## src/rtl/timer_pkg.sv

```systemverilog
// Shared encodings and constants for the tick timebase and timer channels.
package timer_pkg;
   localparam int US_PER_MS = 1000;
   localparam int MS_PER_S  = 1000;

   localparam logic ONE_SHOT = 1'b0;
   localparam logic PERIODIC = 1'b1;
   localparam logic BASE_US  = 1'b0;
   localparam logic BASE_MS  = 1'b1;

   typedef enum logic {IDLE = 1'b0, RUN = 1'b1} ch_state_e;
endpackage

```

## src/rtl/timer_channel.sv

```systemverilog
// One programmable down-counting timer: latches mode/base/period on start,
// counts selected-base ticks and pulses expire one cycle after the terminal tick.
module timer_channel
   import timer_pkg::*;
#(
   parameter int CNT_W = 16
) (
   input  logic             iClk,
   input  logic             resetn_i,
   input  logic             tick_us_i,
   input  logic             tick_ms_i,
   input  logic             start_i,
   input  logic             stop_i,
   input  logic             mode_i,
   input  logic             base_i,
   input  logic [CNT_W-1:0] period_i,
   output logic             busy_o,
   output logic             expire_o
);
   ch_state_e        state_q, state_d;
   logic [CNT_W-1:0] count_q, count_d;
   logic [CNT_W-1:0] period_q, period_d;
   logic             mode_q, mode_d;
   logic             base_q, base_d;
   logic             expire_q, expire_d;
   logic             sel_tick;

   always_comb begin
      state_d  = state_q;
      count_d  = count_q;
      period_d = period_q;
      mode_d   = mode_q;
      base_d   = base_q;
      expire_d = 1'b0;
      sel_tick = (base_q == BASE_MS) ? tick_ms_i : tick_us_i;
      // stop beats start and a terminal tick; a tick coinciding with start is dropped
      if (stop_i) begin
         state_d = IDLE;
      end else if (start_i && (period_i != '0)) begin
         state_d  = RUN;
         mode_d   = mode_i;
         base_d   = base_i;
         period_d = period_i;
         count_d  = period_i;
      end else if ((state_q == RUN) && sel_tick) begin
         if (count_q == CNT_W'(1)) begin
            expire_d = 1'b1;
            if (mode_q == PERIODIC) count_d = period_q;
            else                    state_d = IDLE;
         end else begin
            count_d = count_q - 1'b1;
         end
      end
   end

   always_ff @(posedge iClk or negedge resetn_i) begin
      if (!resetn_i) begin
         state_q  <= IDLE;
         count_q  <= '0;
         period_q <= '0;
         mode_q   <= ONE_SHOT;
         base_q   <= BASE_US;
         expire_q <= 1'b0;
      end else begin
         state_q  <= state_d;
         count_q  <= count_d;
         period_q <= period_d;
         mode_q   <= mode_d;
         base_q   <= base_d;
         expire_q <= expire_d;
      end
   end

   assign busy_o   = (state_q == RUN);
   assign expire_o = expire_q;
endmodule

```

## src/rtl/tick_timer_array.sv

```systemverilog
// Aligned 1us/1ms/1s strobe generator feeding NUM_CH independent timer channels.
module tick_timer_array
   import timer_pkg::*;
#(
   parameter int CLK_PER_US = 24,
   parameter int NUM_CH     = 4,
   parameter int CNT_W      = 16
) (
   input  logic                    iClk,
   input  logic                    resetn_i,
   output logic                    tick_1us_o,
   output logic                    tick_1ms_o,
   output logic                    tick_1s_o,
   input  logic [NUM_CH-1:0]       ch_start_i,
   input  logic [NUM_CH-1:0]       ch_stop_i,
   input  logic [NUM_CH-1:0]       ch_mode_i,
   input  logic [NUM_CH-1:0]       ch_base_i,
   input  logic [NUM_CH*CNT_W-1:0] ch_period_i,
   output logic [NUM_CH-1:0]       ch_busy_o,
   output logic [NUM_CH-1:0]       ch_expire_o
);
   localparam int PRE_W = $clog2(CLK_PER_US);
   localparam int MS_W  = $clog2(US_PER_MS);
   localparam int S_W   = $clog2(MS_PER_S);

   logic [PRE_W-1:0] pre_q, pre_d;
   logic [MS_W-1:0]  ms_cnt_q, ms_cnt_d;
   logic [S_W-1:0]   s_cnt_q, s_cnt_d;
   logic             tick_us_q, tick_us_d;
   logic             tick_ms_q, tick_ms_d;
   logic             tick_s_q, tick_s_d;
   logic             us_wrap, ms_wrap, s_wrap;

   // wraps are qualified by the lower wrap so the registered strobes nest
   always_comb begin
      us_wrap   = (pre_q == PRE_W'(CLK_PER_US - 1));
      ms_wrap   = us_wrap && (ms_cnt_q == MS_W'(US_PER_MS - 1));
      s_wrap    = ms_wrap && (s_cnt_q == S_W'(MS_PER_S - 1));
      pre_d     = us_wrap ? '0 : pre_q + 1'b1;
      ms_cnt_d  = ms_cnt_q;
      s_cnt_d   = s_cnt_q;
      if (us_wrap) ms_cnt_d = ms_wrap ? '0 : ms_cnt_q + 1'b1;
      if (ms_wrap) s_cnt_d  = s_wrap  ? '0 : s_cnt_q + 1'b1;
      tick_us_d = us_wrap;
      tick_ms_d = ms_wrap;
      tick_s_d  = s_wrap;
   end

   always_ff @(posedge iClk or negedge resetn_i) begin
      if (!resetn_i) begin
         pre_q     <= '0;
         ms_cnt_q  <= '0;
         s_cnt_q   <= '0;
         tick_us_q <= 1'b0;
         tick_ms_q <= 1'b0;
         tick_s_q  <= 1'b0;
      end else begin
         pre_q     <= pre_d;
         ms_cnt_q  <= ms_cnt_d;
         s_cnt_q   <= s_cnt_d;
         tick_us_q <= tick_us_d;
         tick_ms_q <= tick_ms_d;
         tick_s_q  <= tick_s_d;
      end
   end

   assign tick_1us_o = tick_us_q;
   assign tick_1ms_o = tick_ms_q;
   assign tick_1s_o  = tick_s_q;

   for (genvar k = 0; k < NUM_CH; k++) begin : g_ch
      timer_channel #(.CNT_W(CNT_W)) u_ch (
         .iClk      (iClk),
         .resetn_i  (resetn_i),
         .tick_us_i (tick_us_q),
         .tick_ms_i (tick_ms_q),
         .start_i   (ch_start_i[k]),
         .stop_i    (ch_stop_i[k]),
         .mode_i    (ch_mode_i[k]),
         .base_i    (ch_base_i[k]),
         .period_i  (ch_period_i[k*CNT_W +: CNT_W]),
         .busy_o    (ch_busy_o[k]),
         .expire_o  (ch_expire_o[k])
      );
   end
endmodule

```

## config.mk

```make
export PLATFORM = ihp-sg13g2
export DESIGN_NAME = tick_timer_array
export DESIGN_NICKNAME = d
export VERILOG_FILES = /design/src/rtl/timer_pkg.sv /design/src/rtl/timer_channel.sv /design/src/rtl/tick_timer_array.sv
export SDC_FILE = /design/constraint.sdc
export NUM_CORES = 1
export LEC_CHECK = 0
export ABC_AREA = 1
export ABC_CLOCK_PERIOD_IN_PS = 3530
export BUFFER_PORTS_ARGS = -buffer_cell sg13g2_buf_2
export CAP_MARGIN = 15
export CORE_MARGIN = 25
export CORE_UTILIZATION = 50
export DETAILED_ROUTE_END_ITERATION = 10
export HOLD_SLACK_MARGIN = 0.08
export PLACE_DENSITY = 0.68
export SLEW_MARGIN = 15
export SYNTH_ARGS = -nofsm -noshare
export SYNTH_HDL_FRONTEND = slang
export SYNTH_SLANG_ARGS = --single-unit
```

## constraint.sdc

```tcl
create_clock -name iClk -period 3.53 [get_ports iClk]
set_clock_uncertainty 0.15 [all_clocks]
set_input_delay 0.353 -clock iClk [delete_from_list [all_inputs] [get_ports iClk]]
set_output_delay 0.353 -clock iClk [all_outputs]
set_load 0.02 [all_outputs]
```

==> results.md, run 1 <==
- The number of synthesis warnings is 1.
- During placement, the flow inserted port buffers numbering between 90 and 100.
- The peak ir drop on the vdd network is between 8000 and 9000 uV.
- The number of nets in the final layout is about 1,600.
- The slowest stage of the critical path belongs to the cell sg13g2_dlygate4sd3_1.
- The effective utilization at floorplan is 0.509.
- The area of the die is between 50,000 and 60,000 sq um.
- After technology mapping, the gate count stands at 1,286.
- The number of detailed-route iterations in the first pass is 4.
- The number of buffers between clock root and the deepest sink is 3.
- The worst flop-to-flop path endpoint is g_ch[2].u_ch.count_q[8]$_DFFE_PN0P_.
- The number of I/O pins is 93.
- The final period demand of the worst path is roughly 2 ns.
- The path with the worst hold slack has its endpoint at g_ch[3].u_ch.count_q[15]$_DFFE_PN0P_.
- The DRC violation count after routing is 0.
- The flow inserted 0 tap cells.
- The filler cells instantiated in the layout total between 1,500 and 2,000.
- The number of antenna violations at the first check in global routing was 0.
- The checks that failed: max-fanout violations.
- The via-per-instance ratio is ~5.7.
- The cell depth of the worst hold path is 5.
- The dominant register cell in the synthesized netlist is sg13g2_dfrbpq_1.
- TritonCTS built the clock tree.
- The distinct cell type count of the synthesized netlist is 31.
- The insertion delay to the later sink of the worst-skew pair is around 0.37 ns.
- The basic-gate share of the synthesized area counting and, or, nand and nor cells is 0.324.
- The type of the tightest min-delay check is primary input to register.
- Of the total synthesized cell area, the portion taken by XOR and XNOR cells is 0.0246.
- The region available for standard cell placement spans roughly 35,000 sq um.
- Entering global routing, the biggest net connects 17 pins.
- The run finished, with violations left.
- The number of global-route vias before repair is 9,156.
- In this run, synthesis produced a sequential element count of approximately 170.
- The reg-to-reg startpoint is g_ch[2].u_ch.count_q[6]$_DFFE_PN0P_.
- The floorplan has 49 rows.
- The critical path data arrival time is ~2.2 ns.
- The share of synthesized area in the top cell type comes to 0.476.
- In this run the post-CTS setup repair buffer count came out at 0.
- By area, the combinational part of the netlist is dominated by simple AND/OR/NAND/NOR gates.
- For the worst setup path, the data required time is 3.63 ns.
- The placed wire-length estimate after detailed placement is approximately 26 mm.
- The number of failing setup endpoints in the final timing report is 0.
- The hold path startpoint is ch_start_i[3].
- CTS built an H-tree with a depth of 5.
- The clock slew at the register clock pins of the worst setup and hold paths is approximately 0.030 ns.
- The headroom to the max-slew limit is 0.862.
- The synthesized-area fraction occupied by ao, oa, aoi and oai cells was 0.0772.
- Across every metal layer, demand over resource in global routing totals 0.0804.
- The number of pins with negative max-slew slack in the final report was 0.
- The internal reg-to-reg setup slack is between 1.5 and 2 ns.
- The overflow left after global routing is 0.
- The share of the yosys chip area belonging to registers is 0.476.
- Yosys attributes the largest share of cell area to sg13g2_dfrbpq_1 48%, sg13g2_nand2_1 16%, sg13g2_nor2_1 5.7%.
- The cell that appears most often on the critical path is sg13g2_buf_1.
- The synthesized area per cell is 13.8 sq um.
- The number of sinks on the clock net is between 150 and 200.
- The critical path start-end classification is primary input to register.
- The total count of hold-check failures in the final report is 0.
- Based on the critical path, the design can be clocked at up to about 0.5 GHz.
- The critical path goes through dlygate4sd3_1 > buf_2 > nor2_1 > nand2_1 > nor2_1 > nand2_1 > nand2_2 > inv_2 > nand2b_1 > buf_1 > buf_1 > buf_1 > mux2_1.
- Counting every net in the synthesized netlist gives roughly 1,400.
- Prior to clock tree synthesis, the placed netlist has a worst setup slack of 1.50 ns.
- Compared with the post-synthesis result, the final layout area differs by 21.0%.
- The most common library cell in the layout ignoring fill and taps is sg13g2_nand2_1.
- Across the run, the number of max-cap violations was 0.
- The area of the mapped netlist is between 15,000 and 20,000 sq um.
- The critical path startpoint category is a primary input.
- Counting the buffers created by CTS gives between 40 and 50.
- The vertical die dimension is 238 microns.
- The portion of synthesized area spent on multiplexers is 0.0267.
- The final route contains roughly 8,700 vias.
- The fraction of the core area covered by cells at the end of the flow is 0.616.
- Setup repair after global routing left no endpoint under its margin.
- The last weighted congestion value of the routability-driven placer is between 0.4 and 0.5.
- For this run, the slowest stage of the critical path takes between 0.3 and 0.4 ns.
- The max-fanout violation count was 1.
- The antenna diode count is 0.
- The first global-routing pass estimated roughly 56 mm of wire.
- Of the cells placed in the final design, the portion with a size suffix greater than 1 is 0.118.
- STA classifies the critical path endpoint as a register.
- The length in cells of the worst reg-to-reg path is 11.
- Dividing the final minimum period by the clock period gives 0.582.
- Summed over all failing endpoints, the final setup total negative slack is 0 ns.
- Summed over all layers, the routed wires come to approximately 34 mm.
- The remaining number of nets flagged by the antenna check after routing is 0.
- At the pin with the least slew margin, the transition time is 0.347 ns.
- The number of DRC markers after the initial detailed-route iteration is ~450.
- The tree is rooted in a sg13g2_buf_8.
- The count of buffer and inverter cells on the critical path is 6.
- The synthesized design spends more area on one cell type than any other, namely sg13g2_dfrbpq_1.
- In this run the worst path has a maximum fanout of 8.
- The setup slack of the critical path after layout is 1.48 ns.
- The overall die width is roughly 240 microns.
- In the layout the commonest cells are 379 x sg13g2_nand2_1, 172 x sg13g2_dfrbpq_1, 140 x sg13g2_nor2_1.
- After detailed routing, the average wire length per cell comes to approximately 22 microns.
- The leakage dissipation is ~960 nW.
- Grouping stages by cell kind, the critical path spends the most delay in buffers and inverters.
- Power spread over the standard cell area amounts to 272 nW/um^2.
[metal layers]
layer | vias to the layer above | routed length, microns | global-route usage
Metal1 | 4694 | - | -
Metal2 | 3923 | 18600 | 0.204
Metal3 | 114 | 15000 | 0.126
Metal4 | 0 | 725 | 0.000226
Metal5 | - | 0 | 0
[cells in the mapped netlist, types with 4 or more instances]
master,n
sg13g2_inv_4,4
sg13g2_a22oi_1,4
sg13g2_o21ai_1,83
sg13g2_xor2_1,9
sg13g2_buf_1,25
sg13g2_inv_1,125
sg13g2_nor3_1,16
sg13g2_nand2_2,11
sg13g2_nor4_1,4
sg13g2_nor3_2,5
sg13g2_nor2_1,140
sg13g2_buf_4,10
sg13g2_nand2_1,379
sg13g2_nand4_1,13
sg13g2_buf_2,19
sg13g2_nand2b_1,32
sg13g2_dfrbpq_1,172
sg13g2_xnor2_1,21
sg13g2_nor2_2,11
sg13g2_a21oi_1,60
sg13g2_and2_1,5
sg13g2_nor2b_1,23
sg13g2_inv_2,5
sg13g2_mux2_1,26
sg13g2_nand3_1,75
[cells by family (layout without fill, tap and decap cells)]
logic type | count (synthesis) | in the layout
multiplexers | 26 | 26
XOR/XNOR | 30 | 30
AO/OA/AOI/OAI | 149 | 149
buffers and inverters | 188 | 441
flip-flops | 172 | 172
AND/OR/NAND/NOR | 721 | 721
[metrics by stage]
| step | cells | total power, mW | hold WS (ns) | cell area (sq um) |
|---|---|---|---|---|
| 2_1_floorplan | 1286 | 3.57 | 0.110 | 17700 |
| 3_3_place_gp | 1401 | 3.76 | 0.122 | 18600 |
| 3_5_place_dp | 1401 | 3.78 | 0.126 | 18600 |
| 4_1_cts | 1539 | 5.84 | 0.104 | 21400 |
| 5_1_grt | 1539 | 6.04 | 0.127 | 21400 |
| 6_report | 1539 | 5.82 | 0.129 | 21400 |
[worst max path at each step]
| stage | from | endpoint | slack, ns | depth (start not counted) |
|---|---|---|---|---|
| 2_1_floorplan | ch_period_i[17] | g_ch[1].u_ch.period_q[11]$_DFFE_PN0P_ | 2.07 | 12 |
| 3_3_place_gp | ch_period_i[17] | g_ch[1].u_ch.period_q[2]$_DFFE_PN0P_ | 1.52 | 11 |
| 3_5_place_dp | ch_period_i[11] | g_ch[0].u_ch.period_q[11]$_DFFE_PN0P_ | 1.50 | 12 |
| 4_1_cts | ch_period_i[11] | g_ch[0].u_ch.period_q[11]$_DFFE_PN0P_ | 1.51 | 13 |
| 5_1_grt | ch_period_i[50] | g_ch[3].u_ch.count_q[10]$_DFFE_PN0P_ | 1.36 | 13 |
| 6_report | ch_period_i[11] | g_ch[0].u_ch.period_q[11]$_DFFE_PN0P_ | 1.48 | 13 |
[cell type report]
| type | count | area, sq um | share of cell area |
|---|---|---|---|
| clock buffers | 49 | 1500 | 0.0702 |
| clock inverters | 12 | 65.3 | 0.00305 |
| inverters | 134 | 760 | 0.0355 |
| multi-input cells | 926 | 8020 | 0.374 |
| flip-flops and latches | 172 | 8430 | 0.393 |
| repair buffers | 246 | 2650 | 0.124 |
[timing repair]
item,4_1_cts,5_1_grt
hold buffers,77,0
hold endpoints to repair,83,0
gates resized for setup,0,0
[state kept, by name, indices dropped and copies added, names as in the netlist]
| name | count |
|---|---|
| g_ch.u_ch.busy_o | 4 |
| g_ch.u_ch.mode_q | 4 |
| tick_1us_o | 1 |
| tick_1s_o | 1 |
| g_ch.u_ch.period_q | 64 |
| g_ch.u_ch.expire_o | 4 |
| g_ch.u_ch.base_q | 4 |
| tick_1ms_o | 1 |
| s_cnt_q | 10 |
| pre_q | 5 |
| g_ch.u_ch.count_q | 64 |
| ms_cnt_q | 10 |
[where the power goes]
part	internal [mW]	switching, mW
clock network	1.35	0.645
registers	2.96	0.136
logic	0.330	0.389
total	4.65	1.17
[tightest hold or removal path: stages]
cell            delay [ns]
sg13g2_buf_2          0.07
sg13g2_nand2_1        0.06
sg13g2_nand2_1        0.06
sg13g2_nand2_1        0.04
sg13g2_nand2_1        0.04
(Power assumes the default switching activity.)
==> inputs of run 2 (changes only) <==
ABC_CLOCK_PERIOD_IN_PS = 1850   (was 3530)
PLACE_DENSITY = 0.71   (was 0.68)
clock period = 1.85 ns   (was 3.53 ns; I/O delays follow)
==> run 2 against run 1 <==
Effect of this change: the flow still finishes with violations (max-fanout violations); clock-buffer cell count did not move; register-to-register slack got worse by 1.4 ns; sequential share of layout area fell by 0.54 points; non-clock buffer count rose by 25; first-iteration DRC count rose by 12%; combinational power rose by 95%; critical path depth rose by 2; power rose by 91%; cell area rose by 1.4%; flip-flop and latch count did not move; via count rose by 2.9%.
==> results.md, run 2 (synthesis results as in run 1) <==
- Run status: finished, violations left (unchanged).
- Failing checks: max-fanout violations (unchanged).
- Most used cells in the layout excluding fill and tap cells: 379 x sg13g2_nand2_1, 172 x sg13g2_dfrbpq_1, 140 x sg13g2_nor2_1 (unchanged).
- The area of the die is 56,700 sq um (unchanged).
- The most common library cell in the layout ignoring fill and taps is sg13g2_nand2_1 (unchanged).
- The number of buffers between clock root and the deepest sink is 3 (unchanged).
- The peak ir drop on the vdd network is 11,800 uV (was 8270 uV).
- The leakage dissipation was 957 nW (was 962 nW).
- The floorplan row count is 49 (unchanged).
- The total number of vias is 8,988 (was 8,731).
- The number of sinks on the clock net was 172 (unchanged).
- The type of the tightest min-delay check is register to register (was primary input to register).
- The number of tapcells is 0 (unchanged).
- The clock tree root driver cell is sg13g2_buf_8 (unchanged).
- The overflow left after global routing is 0 (unchanged).
- The DRC violation count after routing was 0 (unchanged).
- The number of inserted filler cells in the final layout is 1,822 (was 1,882).
- The register area was 8430 sq um (unchanged).
- The ratio of final minimum period to clock period is 0.941.
- The final routed wirelength across all metal layers is 35.5 mm (was 34.2 mm).
- The share of cells above drive strength 1 is 0.121 (was 0.118).
- The number of detailed-route iterations in the first pass came to 5 (was 4).
- The via-per-instance ratio was 5.75 (was 5.67).
- The headroom to the max-slew limit is 0.875 (was 0.862).
- The wire length of the first global-routing pass came to 57.6 mm (was 55.9 mm).
- The critical path required time came to 1.96 ns (was 3.63 ns).
- The TritonCTS clock tree is built (unchanged).
- The standard cell area after detailed placement is 18,800 sq um (was 18,600 sq um).
- The total count of hold-check failures in the final report is 0 (unchanged).
- The number of failing setup endpoints in the final timing report came to 0 (unchanged).
- The number of clock buffers inserted by TritonCTS is 49 (unchanged).
- The pin count of the biggest net entering global routing is 17 (unchanged).
- The antenna diode count is 0 (unchanged).
- The number of global-route vias before repair is 9,239 (was 9,156).
- The insertion delay to the later sink of the worst-skew pair is 0.37 ns (about the same).
- The number of pins with negative max-slew slack in the final report came to 0 (unchanged).
- The number of antenna violations at the first check in global routing came to 0 (unchanged).
- The number of port buffers is 92 (unchanged).
- RSZ-0062 raised after global routing: no (unchanged).
- The critical path data arrival time came to 1.85 ns (was 2.15 ns).
- The number of violations of the max-capacitance limit was 0 (unchanged).
- The combined global-route utilization of all metal layers is 0.0832 (was 0.0804).
- The vertical die dimension is 238 microns (unchanged).
- The number of I/O pins is 93 (unchanged).
- The average routed wire per standard cell is 22.7 microns (was 22.2 microns).
- The highest net fanout along the worst path is 7 (was 8).
- The post-route cell area is 21,700 sq um (was 21,400 sq um).
- The last weighted congestion value of the routability-driven placer is 0.494 (was 0.487).
- The max-fanout violation count came to 1 (unchanged).
- The power after layout is 11.1 mW (was 5.82 mW).
- The number of setup buffers added after CTS is 0 (unchanged).
- The area of the core region is 34,800 sq um (unchanged).
- The routed length on Metal2 was 18.9 mm (was 18.6 mm).
- The critical path start-end classification is primary input to register (unchanged).
- The critical path endpoint category is a register (unchanged).
- The placed wire-length estimate after detailed placement is 26.0 mm (was 25.8 mm).
- The number of H-tree levels is 5 (unchanged).
- Registers with the highest flip-flop counts: g_ch.u_ch.count_q x64, g_ch.u_ch.period_q x64 (unchanged).
- The effective utilization at floorplan is 0.509 (unchanged).
- The remaining number of nets flagged by the antenna check after routing is 0 (unchanged).
- The ratio of total power to cell area is 513 nW/um^2 (was 272 nW/um^2).
- The number of DRC markers after the initial detailed-route iteration is 508 (was 452).
- The aggregate negative setup slack is 0 ns (unchanged).
- The slew at the pin with the worst max-slew slack is 0.312 ns (was 0.347 ns).
- The overall die width was 238 microns (unchanged).
- The Metal3 wirelength from detailed routing was 15.3 mm (was 15.0 mm).
- The total Metal4 wirelength after detailed routing is 1.29 mm (was 725 microns).
- The number of nets in the final layout is 1,636 (was 1,611).
- The growth of design area from synthesis to finish is 22.7% (was 21.0%).
- The clock slew at the register clock pins of the worst setup and hold paths is 0.03 ns (about the same).
- The final period demand of the worst path is 1.74 ns.
- The footprint of the multi-input gates is 8020 sq um (unchanged).
- The critical path startpoint category is a primary input (unchanged).
- The fraction of the core area covered by cells at the end of the flow is 0.625 (was 0.616).
- Derived from the worst setup path, the maximum achievable clock frequency is between 0.5 and 0.6 GHz.
## run 2: cell types whose count changed in the layout (fill, tap and decap cells not counted), sizes merged
| cell | delta |
|---|---|
| buf | +18 |
| dlygate4sd3 | +7 |
## run 2: metrics by stage
stage,hold slack [ns],setup WS (ns),cells
5_1_grt,0.142,0.0179,1564
4_1_cts,0.130,0.163,1564
3_3_place_gp,0.120,0.225,1419
3_5_place_dp,0.123,0.148,1419
6_report,0.128,0.109,1564
2_1_floorplan,0.0957,0.527,1286
## run 2: where the power goes
group / total (mW) / switching [mW] / internal (mW)
clock network: 3.82 / 1.24 / 2.58
registers: 5.91 / 0.256 / 5.66
logic: 1.40 / 0.752 / 0.652
## run 2: final timing paths
check	from	to	slack, ns	depth (start not counted)
min in group asynchronous	resetn_i	g_ch[2].u_ch.count_q[5]$_DFFE_PN0P_	0.40	3
max in group asynchronous	resetn_i	g_ch[1].u_ch.period_q[10]$_DFFE_PN0P_	0.69	5
worst max-delay path	ch_period_i[35]	g_ch[2].u_ch.count_q[5]$_DFFE_PN0P_	0.11	15
worst min-delay path	pre_q[1]$_DFF_PN0_	pre_q[1]$_DFF_PN0_	0.13	1
worst max register to register	g_ch[3].u_ch.count_q[2]$_DFFE_PN0P_	g_ch[3].u_ch.count_q[3]$_DFFE_PN0P_	0.21	10
worst min register to register	pre_q[1]$_DFF_PN0_	pre_q[1]$_DFF_PN0_	0.13	1
## run 2: cell type report
type | count | area share
clock buffers | 49 | 0.0692
repair buffers | 271 | 0.136
clock inverters | 12 | 0.00301
flip-flops and latches | 172 | 0.388
multi-input cells | 926 | 0.369
inverters | 134 | 0.0350
## run 2: what timing repair did
item | 4_1_cts | 5_1_grt
gates resized for setup | 0 | 2
hold buffers | 84 | 0
endpoints found under the setup margin | 0 | 2
hold endpoints to repair | 146 | 0
## run 2: critical path: stages
cell and delay [ns]:
sg13g2_dlygate4sd3_1 0.37, sg13g2_buf_2 0.09, sg13g2_nor2_1 0.10, sg13g2_nand2_1 0.08
sg13g2_nor2_1 0.08, sg13g2_nand2_1 0.08, sg13g2_nand2_1 0.13, sg13g2_inv_2 0.05
sg13g2_buf_1 0.14, sg13g2_buf_2 0.15, sg13g2_nor2_1 0.13, sg13g2_nand2_1 0.09
sg13g2_nand2_1 0.06, sg13g2_nand2_1 0.07, sg13g2_nand2_1 0.04
## run 2: layer usage
layer,share of wire,GRT usage
Metal2,0.53,0.212
Metal3,0.43,0.127
Metal4,0.036,0.00211
Metal5,0,0
==> inputs of run 3 (changes only) <==
SETUP_SLACK_MARGIN = 0.2   (was not set)
==> run 3 against run 2 <==
Effect of this change: global-route usage hardly changed; critical path depth decreased by 5; final cell count is 0.58% higher; worst setup slack better by 0.13 ns; utilization up 0.45 points; first-iteration DRC count fell by 9.8%; combinational power about the same; largest cell class unchanged; non-clock buffer count is 9 higher; the flow still finishes with violations (max-fanout violations); power grew 0.21%; critical path type unchanged; hold slack got worse by 0.00075 ns.
==> results.md, run 3 (synthesis results as in run 1) <==
- The share of cells above drive strength 1 is 0.139 (was 0.121).
- The number of H-tree levels is 5 (unchanged).
- The worst flop-to-flop path endpoint is g_ch[0].u_ch.count_q[15]$_DFFE_PN0P_ (was g_ch[3].u_ch.count_q[3]$_DFFE_PN0P_).
- Registers with the highest flip-flop counts: g_ch.u_ch.count_q x64, g_ch.u_ch.period_q x64 (unchanged).
- The fraction of the core area covered by cells at the end of the flow was 0.629 (was 0.625).
- The overall die width is 238 microns (unchanged).
- The TritonCTS clock tree is built (unchanged).
- The combined global-route utilization of all metal layers came to 0.0831 (was 0.0832).
- The critical path start-end classification was primary input to register (unchanged).
- The number of port buffers was 92 (unchanged).
- RSZ-0062 raised after global routing: yes (was no).
- The insertion delay to the later sink of the worst-skew pair is 0.37 ns (about the same).
- The area of the core region came to 34,800 sq um (unchanged).
- The launch point of the critical path is ch_period_i[63] (was ch_period_i[35]).
- The reg-to-reg startpoint is g_ch[0].u_ch.count_q[6]$_DFFE_PN0P_ (was g_ch[3].u_ch.count_q[2]$_DFFE_PN0P_).
- The ratio of final minimum period to clock period is 0.871 (was 0.941).
- The number of detailed-route iterations in the first pass came to 4 (was 5).
- The most common library cell in the layout ignoring fill and taps is sg13g2_nand2_1 (unchanged).
- The max-fanout violation count is 1 (unchanged).
- The number of antenna violations at the first check in global routing was 0 (unchanged).
- The critical path startpoint category is a primary input (unchanged).
- The placed wire-length estimate after detailed placement is 26.0 mm (unchanged).
- The headroom to the max-slew limit is 0.874 (was 0.875).
- The number of inserted filler cells in the final layout came to 1,809 (was 1,822).
- The number of sinks on the clock net is 172 (unchanged).
- The vertical die dimension is 238 microns (unchanged).
- The number of global-route vias before repair was 9,271 (was 9,239).
- The average routed wire per standard cell is 22.8 microns (was 22.7 microns).
- The wire length of the first global-routing pass is 57.6 mm (about the same).
- The ratio of total power to cell area is 510 nW/um^2 (was 513 nW/um^2).
- The effective utilization at floorplan came to 0.509 (unchanged).
- The number of buffers between clock root and the deepest sink came to 3 (unchanged).
- The number of tapcells is 0 (unchanged).
- The post-route cell area is 21,900 sq um (was 21,700 sq um).
- The number of pins with negative max-slew slack in the final report is 0 (unchanged).
- The remaining number of nets flagged by the antenna check after routing is 0 (unchanged).
- The total Metal4 wirelength after detailed routing is 1.35 mm (was 1.29 mm).
- Failing checks: max-fanout violations (unchanged).
- The maximum cell stage delay along the critical path is 0.37 ns (about the same).
- The peak ir drop on the vdd network was 11,800 uV (about the same).
- The floorplan row count is 49 (unchanged).
- The routed length on Metal2 is 19.1 mm (was 18.9 mm).
- The critical path required time came to 1.95 ns (was 1.96 ns).
- Run status: finished, violations left (unchanged).
- The number of failing setup endpoints in the final timing report came to 0 (unchanged).
- The critical path endpoint category is a register (unchanged).
- The internal reg-to-reg setup slack is 0.30 ns (was 0.21 ns).
- The aggregate negative setup slack was 0 ns (unchanged).
- The leakage dissipation is 950 nW (was 957 nW).
- The register area is 8430 sq um (about the same).
- The antenna diode count was 0 (unchanged).
- The number of nets in the final layout is 1,645 (was 1,636).
- The clock slew at the register clock pins of the worst setup and hold paths is 0.03 ns (about the same).
- The overflow left after global routing is 0 (unchanged).
- The critical path data arrival time is 1.72 ns (was 1.85 ns).
- The length in cells of the worst reg-to-reg path is 13 (was 10).
- The via-per-instance ratio is 5.76 (was 5.75).
- The total number of vias was 9,062 (was 8,988).
- The area of the die is 56,700 sq um (unchanged).
- The pin count of the biggest net entering global routing is 17 (unchanged).
- Cell breakdown of the critical path: dlygate4sd3_1 > buf_2 > nor2_1 > nand3_1 > nor2_1 > a21oi_2 > nand2b_1 > buf_1 > buf_2 > mux2_1 (was dlygate4sd3_1 > buf_2 > nor2_1 > nand2_1 > nor2_1 > nand2_1 > nand2_1 > inv_2 > buf_1 > buf_2 > nor2_1 > nand2_1 > nand2_1 > nand2_1 > nand2_1).
- Most used cells in the layout excluding fill and tap cells: 375 x sg13g2_nand2_1, 171 x sg13g2_dfrbpq_1, 138 x sg13g2_nor2_1 (was 379 x sg13g2_nand2_1, 172 x sg13g2_dfrbpq_1, 140 x sg13g2_nor2_1).
- The slew at the pin with the worst max-slew slack came to 0.315 ns (was 0.312 ns).
- The final routed wirelength across all metal layers is 35.9 mm (was 35.5 mm).
- The worst-path cell with the longest stage delay is sg13g2_dlygate4sd3_1 (unchanged).
- The final period demand of the worst path is 1.61 ns (was 1.74 ns).
- The standard cell area after detailed placement is 18,800 sq um (unchanged).
- The number of clock buffers inserted by TritonCTS is 49 (unchanged).
- The maximum clock frequency was 0.621 GHz (was 0.574 GHz).
- The total count of hold-check failures in the final report is 0 (unchanged).
- The highest net fanout along the worst path was 8 (was 7).
- The number of I/O pins is 93 (unchanged).
- The Metal3 wirelength from detailed routing is 15.5 mm (was 15.3 mm).
- The last weighted congestion value of the routability-driven placer came to 0.494 (unchanged).
- The DRC violation count after routing came to 0 (unchanged).
- The number of violations of the max-capacitance limit is 0 (unchanged).
- The footprint of the multi-input gates is 8050 sq um (was 8020 sq um).
- The growth of design area from synthesis to finish was 23.6% (was 22.7%).
- The clock tree root driver cell is sg13g2_buf_8 (unchanged).
- The number of DRC markers after the initial detailed-route iteration is 458 (was 508).
- The worst setup path endpoint is g_ch[3].u_ch.period_q[2]$_DFFE_PN0P_ (was g_ch[2].u_ch.count_q[5]$_DFFE_PN0P_).
- The type of the tightest min-delay check is register to register (unchanged).
[run 3: changes by cell type in the layout (fill, tap and decap cells not counted), moves of 2 or more]
| cell | before | now |
|---|---|---|
| sg13g2_nand2_1 | 379 | 375 |
| sg13g2_buf_1 | 85 | 75 |
| sg13g2_nor2_2 | 11 | 13 |
| sg13g2_buf_2 | 98 | 114 |
| sg13g2_buf_4 | 2 | 4 |
| sg13g2_nand2_2 | 11 | 15 |
| sg13g2_nor2_1 | 140 | 138 |
[run 3: layer usage]
| layer | vias up | part of all wire | global-route usage |
|---|---|---|---|
| Metal1 | 4766 | - | - |
| Metal2 | 4077 | 0.53 | 0.212 |
| Metal3 | 217 | 0.43 | 0.128 |
| Metal4 | 2 | 0.038 | 0.00113 |
| Metal5 | - | 0.000056 | 0 |
[run 3: worst min-delay path by stage]
| stage | from | to | cells past startpoint | slack [ns] |
|---|---|---|---|---|
| 2_1_floorplan | ch_stop_i[3] | g_ch[3].u_ch.expire_o$_DFF_PN0_ | 1 | 0.1 |
| 3_3_place_gp | pre_q[1]$_DFF_PN0_ | pre_q[1]$_DFF_PN0_ | 1 | 0.12 |
| 3_5_place_dp | pre_q[1]$_DFF_PN0_ | pre_q[1]$_DFF_PN0_ | 1 | 0.12 |
| 4_1_cts | ch_period_i[37] | g_ch[2].u_ch.count_q[15]$_DFFE_PN0P_ | 10 | 0.12 |
| 5_1_grt | pre_q[1]$_DFF_PN0_ | pre_q[1]$_DFF_PN0_ | 1 | 0.14 |
| 6_report | pre_q[1]$_DFF_PN0_ | pre_q[1]$_DFF_PN0_ | 1 | 0.13 |
[run 3: worst max-delay path, delay by kind of cell]
kind                   cells  cell delay (ns)
buffers and inverters      4             0.80
AND/OR/NAND/NOR            4             0.45
multiplexers               1             0.18
AO/OA/AOI/OAI              1             0.11
[run 3: through the flow]
stage	hold WS, ns	total power, mW	setup WS, ns	instances
3_5_place_dp	0.123	7.22	0.148	1419
6_report	0.127	11.2	0.239	1573
4_1_cts	0.119	11.2	0.212	1565
2_1_floorplan	0.0957	6.82	0.527	1286
3_3_place_gp	0.120	7.18	0.225	1419
5_1_grt	0.142	11.6	0.154	1573
[run 3: report_power, final]
group          switching, mW  total (mW)  internal (mW)
clock                   1.24        3.83           2.58
sequential             0.258        5.91           5.66
combinational          0.757        1.42          0.661
total                   2.26        11.2           8.90
[run 3: area by class of cell]
class / instances / area share
flip-flops and latches: 172 / 0.385
multi-input cells: 926 / 0.368
repair buffers: 280 / 0.140
clock buffers: 49 / 0.0687
inverters: 134 / 0.0347
clock inverters: 12 / 0.00299
[run 3: what timing repair did]
item,4_1_cts,5_1_grt
hold buffers,85,0
gates resized for setup,0,30
setup buffers,0,8
hold endpoints to repair,146,0
endpoints found under the setup margin,0,77
